### src/rtl/sequence_playback_ctrl.sv
// sequence_playback_ctrl
//   Plays back the first `length` symbols of the game sequence on the
//   7-segment display path. Each symbol is shown for a fixed on-time and
//   is followed by a blank gap, including after the final symbol.
//
//   Optional build macro: PLAYBACK_SPEEDUP_EN
//     When defined, playbacks longer than 8 symbols show each symbol for
//     ON_TICKS/2 cycles (minimum 1). The gap length is unchanged.
//
// Ports
//   clock        in   system clock, rising edge
//   reset        in   asynchronous active-low reset
//   start        in   1-cycle playback request, honoured only in IDLE
//   abort        in   synchronous cancel back to IDLE, no done pulse
//   length[4:0]  in   symbols to play, clamped to MAX_LEN, sampled on start
//   seq_addr     out  index into the sequence source
//   seq_symbol   in   symbol at seq_addr, valid in the same cycle
//   disp_symbol  out  registered symbol for the display decoder
//   disp_valid   out  1 = show disp_symbol, 0 = blank digit
//   busy         out  high in SHOW, GAP and DONE
//   done         out  1-cycle pulse when playback completes
//
// State table
//   IDLE | waiting for start, seq_addr held at 0
//   SHOW | current symbol displayed, on-time running
//   GAP  | digit blanked, off-time running
//   DONE | playback complete, done pulse issued
module sequence_playback_ctrl #(
  parameter int ON_TICKS  = 25000000,
  parameter int OFF_TICKS = 12500000,
  parameter int CNT_W     = 26,
  parameter int MAX_LEN   = 16
) (
  input  logic       clock,
  input  logic       reset,
  input  logic       start,
  input  logic       abort,
  input  logic [4:0] length,
  output logic [3:0] seq_addr,
  input  logic [1:0] seq_symbol,
  output logic [1:0] disp_symbol,
  output logic       disp_valid,
  output logic       busy,
  output logic       done
);

  localparam logic [1:0] S_IDLE = 2'd0;
  localparam logic [1:0] S_SHOW = 2'd1;
  localparam logic [1:0] S_GAP  = 2'd2;
  localparam logic [1:0] S_DONE = 2'd3;

  localparam logic [CNT_W-1:0] ON_LAST  = CNT_W'(ON_TICKS - 1);
  localparam logic [CNT_W-1:0] OFF_LAST = CNT_W'(OFF_TICKS - 1);
  localparam logic [4:0]       MAX_LEN_V = 5'(MAX_LEN);

`ifdef PLAYBACK_SPEEDUP_EN
  localparam int               ON_HALF      = (ON_TICKS / 2 < 1) ? 1 : ON_TICKS / 2;
  localparam logic [CNT_W-1:0] ON_HALF_LAST = CNT_W'(ON_HALF - 1);
`endif

  logic [1:0]       state_q, state_d;
  logic [CNT_W-1:0] cnt_q, cnt_d;
  // 5-bit index so a 16-symbol playback can be compared against len=16
  // while the 4-bit address output wraps to 0.
  logic [4:0]       idx_q, idx_d;
  logic [4:0]       len_q, len_d;
  logic [1:0]       sym_q, sym_d;
  logic             valid_q, valid_d;
  logic             busy_q, busy_d;
  logic             done_q, done_d;

  logic [CNT_W-1:0] show_last;
  logic [4:0]       len_clamped;

  assign len_clamped = (length > MAX_LEN_V) ? MAX_LEN_V : length;

`ifdef PLAYBACK_SPEEDUP_EN
  assign show_last = (len_q > 5'd8) ? ON_HALF_LAST : ON_LAST;
`else
  assign show_last = ON_LAST;
`endif

  always_comb begin
    state_d = state_q;
    cnt_d   = cnt_q;
    idx_d   = idx_q;
    len_d   = len_q;
    sym_d   = sym_q;
    valid_d = valid_q;

    case (state_q)
      S_IDLE: begin
        idx_d = 5'd0;
        cnt_d = '0;
        if (start) begin
          len_d = len_clamped;
          if (length != 5'd0) begin
            sym_d   = seq_symbol;
            valid_d = 1'b1;
            state_d = S_SHOW;
          end else begin
            state_d = S_DONE;
          end
        end
      end
      S_SHOW: begin
        if (cnt_q == show_last) begin
          valid_d = 1'b0;
          idx_d   = idx_q + 5'd1;
          cnt_d   = '0;
          state_d = S_GAP;
        end else begin
          cnt_d = cnt_q + CNT_W'(1);
        end
      end
      S_GAP: begin
        if (cnt_q == OFF_LAST) begin
          cnt_d = '0;
          if (idx_q == len_q) begin
            state_d = S_DONE;
          end else begin
            sym_d   = seq_symbol;
            valid_d = 1'b1;
            state_d = S_SHOW;
          end
        end else begin
          cnt_d = cnt_q + CNT_W'(1);
        end
      end
      S_DONE: begin
        idx_d   = 5'd0;
        state_d = S_IDLE;
      end
      default: begin
        state_d = S_IDLE;
      end
    endcase

    if (abort) begin
      state_d = S_IDLE;
      valid_d = 1'b0;
      idx_d   = 5'd0;
      cnt_d   = '0;
    end

    // Outputs are registered from the next state so they line up with it.
    busy_d = (state_d != S_IDLE);
    done_d = (state_d == S_DONE);
  end

  always_ff @(posedge clock or negedge reset) begin
    if (!reset) begin
      state_q <= S_IDLE;
      cnt_q   <= '0;
      idx_q   <= 5'd0;
      len_q   <= 5'd0;
      sym_q   <= 2'd0;
      valid_q <= 1'b0;
      busy_q  <= 1'b0;
      done_q  <= 1'b0;
    end else begin
      state_q <= state_d;
      cnt_q   <= cnt_d;
      idx_q   <= idx_d;
      len_q   <= len_d;
      sym_q   <= sym_d;
      valid_q <= valid_d;
      busy_q  <= busy_d;
      done_q  <= done_d;
    end
  end

  assign seq_addr    = idx_q[3:0];
  assign disp_symbol = sym_q;
  assign disp_valid  = valid_q;
  assign busy        = busy_q;
  assign done        = done_q;

endmodule

### config.mk
export PLATFORM = ihp-sg13g2
export DESIGN_NAME = sequence_playback_ctrl
export DESIGN_NICKNAME = d
export VERILOG_FILES = /design/src/rtl/sequence_playback_ctrl.sv
export SDC_FILE = /design/constraint.sdc
export NUM_CORES = 1
export LEC_CHECK = 0
export ABC_AREA = 0
export BUFFER_PORTS_ARGS = -buffer_cell sg13g2_buf_2
export CORE_ASPECT_RATIO = 0.7
export CORE_MARGIN = 22
export CORE_UTILIZATION = 56
export DETAILED_ROUTE_END_ITERATION = 8
export PLACE_DENSITY = 0.77
export SLEW_MARGIN = 0
export SYNTH_ARGS = -nofsm -noshare
export SYNTH_HDL_FRONTEND = slang
export SYNTH_SLANG_ARGS = --single-unit
### constraint.sdc
create_clock -name clock -period 4.13 [get_ports clock]
set_clock_uncertainty 0.05 [all_clocks]
set_input_delay 0.2065 -clock clock [delete_from_list [all_inputs] [get_ports clock]]
set_output_delay 0.2065 -clock clock [all_outputs]
set_load 0.01 [all_outputs]
==> results of run 1 <==
==> power breakdown <==
group / switching, mW / total (mW) / internal, mW
registers: 0.00782 / 0.590 / 0.582
logic: 0.0294 / 0.0547 / 0.0253
clock network: 0.0930 / 0.177 / 0.0836
==> critical path, stage by stage (launching register included) <==
cell      delay, ps
dfrbpq_1        230
and4_1          230
and2_1          160
nand4_1         210
buf_1           190
a21oi_1         220
o21ai_1         110
a21o_1          130
==> state kept, by name, summed over array words and instances (netlist names) <==
signal,flops
busy,1
cnt_q,26
disp_symbol,2
disp_valid,1
done,1
idx_q,5
len_q,5
state_q,2
==> stage by stage <==
stage	std cells	hold WS, ps	util (%)	area [µm²]	power (mW)
detailed placement	273	229	59.5	4430	0.652
global route	287	91.9	61.6	4590	0.849
global placement	273	232	59.5	4430	0.651
CTS	287	104	61.6	4590	0.826
floorplan	253	241	-	4250	0.628
finish	287	110	61.6	4590	0.821
==> synthesized netlist by cell type (3+ instances only) <==
cell | instances | area (µm²)
nand2b_1 | 3 | 27.2
and3_1 | 4 | 50.8
and2_1 | 7 | 63.5
xnor2_1 | 13 | 189
nor2_1 | 29 | 210
a21oi_1 | 7 | 63.5
o21ai_1 | 10 | 90.7
a21o_1 | 6 | 76.2
inv_1 | 9 | 49.0
mux2_1 | 7 | 127
or2_1 | 5 | 45.4
and4_1 | 5 | 72.6
buf_1 | 7 | 50.8
xor2_1 | 18 | 261
nand4_1 | 8 | 87.1
nand3_1 | 14 | 127
dfrbpq_1 | 43 | 2110
nor2b_1 | 10 | 90.7
nand2_1 | 21 | 152
nor3_1 | 8 | 72.6
a22oi_1 | 3 | 32.5
nor4_1 | 6 | 65.3
==> path summary, 6_finish.rpt <==
check                           startpoint          to  slack (ps)
worst max-delay path             cnt_q[18]   cnt_q[22]        2480
worst min-delay path                 reset    cnt_q[6]         110
worst max register to register   cnt_q[18]   cnt_q[22]        2480
worst min register to register  disp_valid  disp_valid         240
max in group asynchronous            reset   cnt_q[19]        3200
min in group clock                   abort  state_q[1]         120
==> kinds of logic (layout without fill, tap and decap cells) <==
| group | after synthesis | count (layout) |
|---|---|---|
| flops | 43 | 43 |
| buf+inv | 18 | 52 |
| compound gates | 28 | 28 |
| simple gates | 126 | 126 |
| xor+xnor | 31 | 31 |
| mux | 7 | 7 |
==> cell type report <==
| class | instances | share of cell area [%] |
|---|---|---|
| inverters | 9 | 1.07 |
| flip-flops and latches | 43 | 45.9 |
| clock inverters | 5 | 0.593 |
| clock buffers | 9 | 2.85 |
| multi-input cells | 192 | 44.2 |
| repair buffers | 29 | 5.34 |
==> per-layer routing <==
layer / up-vias / GRT usage, %
Metal3: 18 / 10.4
Metal1: 969 / -
Metal2: 817 / 13.3
Metal5: - / 0
Metal4: 0 / 0
==> summary.md, run 1 <==
| Metric | Value |
|---|---|
| Run status | `finished, final reports clean` |
| Setup violators final | `0` |
| DR WL Metal4 | `105 µm` |
| Clock Sinks | `43` |
| P_leak | `approximately 190 nW` |
| FMAX | `roughly 0.6 GHz` |
| Max-fanout violation count | `0` |
| Total negative slack | `0 ps` |
| CTS tree | `done` |
| Final period utilization | `40.0%` |
| Htree depth | `3` |
| Commonest cells after routing, fill and taps aside | `dfrbpq_1 (43), nor2_1 (29), nand2_1 (21), buf_2 (19), xor2_1 (18)` |
| Mux cell area share after synthesis | `under 10%` |
| DRC Markers | `0` |
| Slew headroom | `~82%` |
| WL final | `6950 µm` |
| Reg area | `between 2000 and 2500 µm²` |
| Post-route worst setup slack | `2480 ps` |
| Slew @ Worst Pin | `~450 ps` |
| Netlist cell types | `28` |
| Commonest non-fill, non-tap cell in the layout | `dfrbpq_1` |
| Worst endpoint required time | `roughly 4200 ps` |
| Largest net degree at the start of global routing | `9` |
| # rows | `19` |
| Main combinational cell family by area after synthesis | `simple AND/OR/NAND/NOR gates` |
| Multi-input gate area | `approximately 2000 µm²` |
| Skew-Pair Late Insertion Delay | `roughly 230 ps` |
| Synth warn | `1` |
| Mapped cell area | `between 4000 and 5000 µm²` |
| Antenna Cells | `0` |
| Crit start category | `register` |
| CTS root buf | `buf_4` |
| Setup bufs post-CTS | `0` |
| Min cycle time layout | `around 1700 ps` |
| Drt initial violations | `84` |
| Core ar. | `around 7400 µm²` |
| Cells after Synth | `253` |
| First-pass GRT wire length | `11400 µm` |
| Placer Congestion | `roughly 0.47` |
| Deepest clock path buffer count | `2` |
| Max_cap viols | `0` |
| Cts hold-fix bufs | `0` |
| WL per Instance | `roughly 24 µm` |
| Buffers on Ports | `19` |
| XOR/XNOR Fraction of Synth Area | `between 10% and 20%` |
| Metal2 Routed Length | `around 3400 µm` |
| Vias/cell | `6.29` |
| Worst min-delay path class | `in2async` |
| Ys flop type | `dfrbpq_1` |
| Placement Setup Slack | `between 2000 and 3000 ps` |
| Clock-pin slew on the worst setup and hold paths | `40 ps` |
| TritonCTS Buffers | `9` |
| Initial antenna violation count | `0` |
| Post-cts sizing count | `0` |
| # nets final | `approximately 300` |
| Synthesized flop and latch total | `between 40 and 50` |
| Synthesis-to-finish area growth | `7.85%` |
| Pins Over Slew Limit | `0` |
| Die Y | `around 120 µm` |
| Fill cells | `397` |
| Well Taps | `0` |
| DR WL Metal3 | `3430 µm` |
| Register area share after synthesis | `49.5%` |
| Crit path max fanout | `8` |
| Complex-gate fraction of the synthesized area | `6.86%` |
| Starting Density | `a little under three fifths` |
| TritonRoute pass-1 iters | `4` |
| Die width | `148 µm` |
| Vias in the first global route | `1917` |
| Pwr dens | `between 150 and 200 nW/µm²` |
| Syn Nets | `264` |
| Die Area | `~17000 µm²` |
| Ratio of cells with drive above 1 in the final layout | `between 10% and 20%` |
| Routed vias | `approximately 1800` |
| Final hold vios | `0` |
| I/O pins | `20` |
| Peak supply drop | `1.32 mV` |
| Worst setup EP type | `register` |
| RSZ-0062 raised after global routing | `false` |
| Grt ovf | `0` |
| Highest metal used | `Metal4` |
| Critical setup path kind | `reg2reg` |
| Post-DP HPWL | `between 5000 and 6000 µm` |
| Post-route ant nets | `0` |
| Register-to-Register Path Depth | `7` |
| Mean post-synth cell area | `roughly 17 µm²` |
| Simple-gate share of the synthesized area | `27.3%` |
| All-Layer GR Usage | `5.84%` |
| WP data arrival | `between 1500 and 2000 ps` |
No activity file was read; power rests on OpenSTA's default activity.
==> run 2: changes to the inputs <==
==> constraint.sdc (replaced) <==
create_clock -name clock -period 1.54 [get_ports clock]
set_clock_uncertainty 0.05 [all_clocks]
set_input_delay 0.077 -clock clock [delete_from_list [all_inputs] [get_ports clock]]
set_output_delay 0.077 -clock clock [all_outputs]
set_load 0.01 [all_outputs]
==> run 2 against run 1 <==
Against the previous run: via count grew 6.0%; sequential share of layout area shrank 1.9 points; worst setup slack lost 2400 ps; hold slack lost 76 ps; first-iteration DRC count grew 42%; final cell count grew 6.6%; design area grew 4.2%; largest power group unchanged; highest routed layer unchanged.
==> summary.md, run 2 (synthesis results as in run 1) <==
| Metric | Value |
|---|---|
| Commonest non-fill, non-tap cell in the layout | `dfrbpq_1 (unchanged)` |
| Post-route ant nets | `0 (unchanged)` |
| Die Area | `17300 µm² (unchanged)` |
| I/O pins | `20 (unchanged)` |
| Starting Density | `57.1% (unchanged)` |
| WP data arrival | `1530 ps (was 1720 ps)` |
| Biggest regs | `cnt_q x26, idx_q x5, len_q x5 (unchanged)` |
| Slew headroom | `86.5% (was 82.1%)` |
| Final period utilization | `94.4% (was 40.0%)` |
| Worst Hold Depth | `2` |
| Vias/cell | `6.25 (was 6.29)` |
| Fill cells | `379 (was 397)` |
| Worst endpoint required time | `1620 ps (was 4200 ps)` |
| RSZ-0062 raised after global routing | `false (unchanged)` |
| Max_cap viols | `0 (unchanged)` |
| Commonest cells after routing, fill and taps aside | `dfrbpq_1 (43), nor2_1 (29), buf_2 (23), nand2_1 (21), buf_1 (21) (was dfrbpq_1 (43), nor2_1 (29), nand2_1 (21), buf_2 (19), xor2_1 (18))` |
| Deepest clock path buffer count | `2 (unchanged)` |
| Finished Core Util | `64.2% (was 61.6%)` |
| Peak supply drop | `3.03 mV (was 1.32 mV)` |
| First-pass GRT wire length | `12200 µm (was 11400 µm)` |
| All-Layer GR Usage | `6.38% (was 5.84%)` |
| Biggest register | `cnt_q (unchanged)` |
| CTS root buf | `buf_4 (unchanged)` |
| Run status | `finished, final reports clean (unchanged)` |
| Worst setup EP type | `register (unchanged)` |
| CTS tree | `done (unchanged)` |
| Register-to-Register Path Depth | `6 (was 7)` |
| FMAX | `0.688 GHz (was 0.605 GHz)` |
| Crit start category | `register (unchanged)` |
| WL per Instance | `24.7 µm (was 24.2 µm)` |
| Setup violators final | `0 (unchanged)` |
| Clock Sinks | `43 (unchanged)` |
| Drt initial violations | `119 (was 84)` |
| Placer Congestion | `0.471 (was 0.473)` |
| P_leak | `188 nW (was 194 nW)` |
| Max reg flops | `26 (unchanged)` |
| Largest net degree at the start of global routing | `9 (unchanged)` |
| Die width | `148 µm (unchanged)` |
| Core ar. | `7450 µm² (unchanged)` |
| Pwr dens | `464 nW/µm² (was 179 nW/µm²)` |
| Pins Over Slew Limit | `0 (unchanged)` |
| Post-route worst setup slack | `86.5 ps (was 2480 ps)` |
| Vias in the first global route | `1956 (was 1917)` |
| Final hold vios | `0 (unchanged)` |
| Placement Setup Slack | `53.0 ps (was 2520 ps)` |
| Clock-pin slew on the worst setup and hold paths | `50 ps (was 40 ps)` |
| TritonRoute pass-1 iters | `4 (unchanged)` |
| Synthesis-to-finish area growth | `12.4% (was 7.85%)` |
| Total negative slack | `0 ps (unchanged)` |
| Min cycle time layout | `1450 ps (was 1650 ps)` |
| Crit path max fanout | `5 (was 8)` |
| Tot Pwr | `2.22 mW (was 0.821 mW)` |
| TritonCTS Buffers | `9 (unchanged)` |
| # rows | `19 (unchanged)` |
| DRC Markers | `0 (unchanged)` |
| Critical setup path kind | `reg2reg (unchanged)` |
| Htree depth | `3 (unchanged)` |
| Initial antenna violation count | `0 (unchanged)` |
| Well Taps | `0 (unchanged)` |
| Max-fanout violation count | `0 (unchanged)` |
| Die Y | `117 µm (unchanged)` |
| Ratio of cells with drive above 1 in the final layout | `12.7% (was 11.1%)` |
| WL final | `7560 µm (was 6950 µm)` |
| Worst min-delay path class | `in2reg (was in2async)` |
| Slew @ Worst Pin | `339 ps (was 450 ps)` |
| Antenna Cells | `0 (unchanged)` |
| # nets final | `314 (was 295)` |
| Buffers on Ports | `19 (unchanged)` |
| Skew-Pair Late Insertion Delay | `240 ps (was 230 ps)` |
| Post-DP HPWL | `5850 µm (was 5430 µm)` |
| Routed vias | `1912 (was 1804)` |
| Grt ovf | `0 (unchanged)` |
==> run 2: cell count changes in the layout (fill, tap and decap cells not counted), sizes merged <==
cell,change
buf,+15
dlygate4sd3,+4
==> run 2: layer usage <==
metal | global-route usage, % | up-vias | wire length, µm
Metal1 | - | 1008 | -
Metal2 | 15.1 | 875 | 3700
Metal3 | 10.9 | 29 | 3720
Metal4 | 0 | 0 | 137
Metal5 | 0 | - | 0
==> run 2: through the flow <==
step	hold WS, ps	std cells	cell area [µm²]
after floorplan	124	253	4250
after global placement	192	286	4530
after detailed placement	190	286	4530
after CTS	30.2	304	4750
after global routing	20.6	306	4780
final	34.6	306	4780
==> run 2: repair_timing <==
item	4_1_cts	5_1_grt
setup endpoints to repair	0	12
hold endpoints to repair	7	0
setup buffers	0	2
hold buffers	4	0
resized for setup	0	3
==> run 2: where the power goes <==
part / internal [mW] / switching, mW
sequential: 1.56 / 0.0186
combinational: 0.0778 / 0.0858
clock: 0.224 / 0.253
total: 1.86 / 0.358
==> run 2: worst paths after layout <==
check / from / to / slack (ps)
setup / recovery: cnt_q[18] / cnt_q[23] / 90
hold / removal: length[4] / len_q[4] / 30
setup reg to reg: cnt_q[18] / cnt_q[23] / 90
hold reg to reg: disp_valid / disp_valid / 250
max in group asynchronous: reset / len_q[2] / 640
min in group asynchronous: reset / cnt_q[10] / 360
==> run 2: area by class of cell <==
class                           instances  area (µm²)  share of cell area, %
Sequential cell                        43        2110                   44.0
Clock buffer                            9         131                   2.73
Timing Repair Buffer                   48         426                   8.92
Inverter                                9        49.0                   1.02
Clock inverter                          5        27.2                  0.569
Multi-Input combinational cell        192        2040                   42.7
==> run 2: critical path: stages (launching register included) <==
cell	delay [ps]
dfrbpq_1	230
and4_1	220
and4_1	190
nand4_1	230
nand2_1	120
a21oi_1	190
nor2b_1	120
==> run 3: changes to the inputs <==
--- a/config.mk
+++ b/config.mk
@@ -8,7 +8,6 @@
 export ABC_AREA = 0
 export BUFFER_PORTS_ARGS = -buffer_cell sg13g2_buf_2
 export CORE_ASPECT_RATIO = 0.7
-export CORE_MARGIN = 22
 export CORE_UTILIZATION = 56
 export DETAILED_ROUTE_END_ITERATION = 8
 export PLACE_DENSITY = 0.77
==> run 3 against run 2 <==
Against the previous run: routed wire length fell by 5.1%; die area down 13%; combinational power is 5% lower; core utilization rose by 4.9 points; global-route usage is 0.85 points higher; worst setup slack better by 11 ps; power decreased by 0.27%; clock power hardly changed; register-to-register slack hardly changed; final cell count increased by 3.9%; critical path type unchanged; largest cell class unchanged; largest power group unchanged; highest routed layer unchanged.
==> summary.md, run 3 (synthesis results as in run 1) <==
| Metric | Value |
|---|---|
| # nets final | `326 (was 314)` |
| Peak supply drop | `3.17 mV (was 3.03 mV)` |
| Starting Density | `60.3% (was 57.1%)` |
| Core ar. | `7050 µm² (was 7450 µm²)` |
| FMAX | `0.693 GHz (was 0.688 GHz)` |
| Final period utilization | `93.7% (was 94.4%)` |
| # rows | `18 (was 19)` |
| Slew @ Worst Pin | `279 ps (was 339 ps)` |
| Htree depth | `3 (unchanged)` |
| P_leak | `156 nW (was 188 nW)` |
| Worst min-delay path class | `in2reg (unchanged)` |
| Pwr dens | `454 nW/µm² (was 464 nW/µm²)` |
| Deepest clock path buffer count | `2 (unchanged)` |
| Max-fanout violation count | `0 (unchanged)` |
| Synthesis-to-finish area growth | `14.6% (was 12.4%)` |
| CTS root buf | `buf_4 (unchanged)` |
| Placed Instances | `289 (was 286)` |
| Setup violators final | `0 (unchanged)` |
| Post-route ant nets | `0 (unchanged)` |
| Reg-to-Reg Start | `cnt_q[6] (was cnt_q[18])` |
| Well Taps | `0 (unchanged)` |
| Drt initial violations | `111 (was 119)` |
| Reg-to-reg endpoint | `cnt_q[20] (was cnt_q[23])` |
| Vias in the first global route | `2056 (was 1956)` |
| Fill cells | `351 (was 379)` |
| Crit start category | `register (unchanged)` |
| Final std cells w/o fill | `318 (was 306)` |
| TritonRoute pass-1 iters | `4 (unchanged)` |
| Pins Over Slew Limit | `0 (unchanged)` |
| RSZ-0062 raised after global routing | `false (unchanged)` |
| Die width | `139 µm (was 148 µm)` |
| Min cycle time layout | `1440 ps (was 1450 ps)` |
| Max_cap viols | `0 (unchanged)` |
| Biggest regs | `cnt_q x26, idx_q x5, len_q x5 (unchanged)` |
| All-Layer GR Usage | `7.23% (was 6.38%)` |
| Final hold vios | `0 (unchanged)` |
| Post-DP HPWL | `5490 µm (was 5850 µm)` |
| Grt ovf | `0 (unchanged)` |
| Worst endpoint required time | `1590 ps (was 1620 ps)` |
| Commonest cells after routing, fill and taps aside | `dfrbpq_1 (35), buf_1 (35), nor2_1 (29), buf_2 (22), nand2_1 (21) (was dfrbpq_1 (43), nor2_1 (29), buf_2 (23), nand2_1 (21), buf_1 (21))` |
| WL per Instance | `22.5 µm (was 24.7 µm)` |
| Finished Core Util | `69.1% (was 64.2%)` |
| Setup crit end | `cnt_q[20] (was cnt_q[23])` |
| Die Area | `15000 µm² (was 17300 µm²)` |
| Skew-Pair Late Insertion Delay | `240 ps (about the same)` |
| CTS tree | `done (unchanged)` |
| Die Y | `108 µm (was 117 µm)` |
| WP data arrival | `1490 ps (was 1530 ps)` |
| First-pass GRT wire length | `11900 µm (was 12200 µm)` |
| DRC Markers | `0 (unchanged)` |
| R2r setup slk | `100 ps (was 90 ps)` |
| Clock-pin slew on the worst setup and hold paths | `50 ps (about the same)` |
| Crit path launch | `cnt_q[6] (was cnt_q[18])` |
| Routed vias | `1929 (was 1912)` |
| Ratio of cells with drive above 1 in the final layout | `14.2% (was 12.7%)` |
| Antenna Cells | `0 (unchanged)` |
| Total negative slack | `0 ps (unchanged)` |
| Worst setup EP type | `register (unchanged)` |
| Placer Congestion | `0.449 (was 0.471)` |
| WL final | `7170 µm (was 7560 µm)` |
| Initial antenna violation count | `0 (unchanged)` |
| Largest net degree at the start of global routing | `9 (unchanged)` |
| Clock Sinks | `43 (unchanged)` |
| Vias/cell | `6.07 (was 6.25)` |
| Run status | `finished, final reports clean (unchanged)` |
| TritonCTS Buffers | `9 (unchanged)` |
| Register-to-Register Path Depth | `8 (was 6)` |
| Critical setup path kind | `reg2reg (unchanged)` |
| I/O pins | `20 (unchanged)` |
| Max reg flops | `26 (unchanged)` |
| Biggest register | `cnt_q (unchanged)` |
| Crit path max fanout | `5 (unchanged)` |
| Buffers on Ports | `19 (unchanged)` |
| Slew headroom | `88.9% (was 86.5%)` |
-- run 3: cell types whose count changed in the layout (fill, tap and decap cells not counted) --
cell and change:
dfrbpq_2 +8, nor4_1 -1, a21oi_1 +1, buf_2 -1, nor4_2 +1, a21o_2 -1
a21oi_2 -1, dlygate4sd3_1 -1, dfrbpq_1 -8, a21o_1 +1, buf_1 +14
-- run 3: metrics by stage --
stage	instance area [µm²]	power, mW	hold WS [ps]	setup slack (ps)
final	4880	2.21	16.7	97.2
after global routing	4880	2.29	4.16	6.38
after CTS	4760	2.22	4.73	24.9
after detailed placement	4550	1.75	202	44.6
after global placement	4550	1.75	189	70.9
after floorplan	4250	1.68	124	226
-- run 3: per-layer routing --
metal   wire (µm)  GRT usage [%]  part of all wire (%)  up-vias
Metal5          0              0                     0        -
Metal1          -              -                     -     1030
Metal3       3540           12.5                    49       19
Metal4         64              0                  0.89        0
Metal2       3560           17.1                    50      880
-- run 3: where the power goes --
part	switching (mW)	internal (mW)	total, mW
logic	0.0806	0.0745	0.155
registers	0.0207	1.56	1.58
clock network	0.252	0.224	0.476
-- run 3: worst min path at each step --
stage                    from         end  depth (start not counted)
floorplan               reset        busy                          0
global placement        abort  state_q[1]                          2
detailed placement      abort  state_q[1]                          2
CTS                 length[4]    len_q[4]                          2
global route        length[4]    len_q[4]                          2
finish              length[4]    len_q[4]                          2
-- run 3: what timing repair did --
| action | CTS | global route |
|---|---|---|
| resized for setup | 0 | 11 |
| setup buffers | 0 | 13 |
| setup endpoints to repair | 0 | 17 |
| hold buffers | 3 | 0 |
| hold endpoints to repair | 4 | 0 |
-- run 3: cell type report --
class	instances	area, µm²	share of cell area [%]
Clock buffer	9	131	2.68
Sequential cell	43	2120	43.5
Multi-Input combinational cell	192	2050	42.0
Clock inverter	5	27.2	0.558
Inverter	9	49.0	1.00
Timing Repair Buffer	60	503	10.3
-- run 3: worst max-delay path: stages, from the launching register on --
cell	delay (ps)
dfrbpq_1	230
buf_1	130
and3_1	130
nand4_1	110
buf_2	110
nor3_2	160
nand3_1	160
or2_1	140
a22oi_1	90
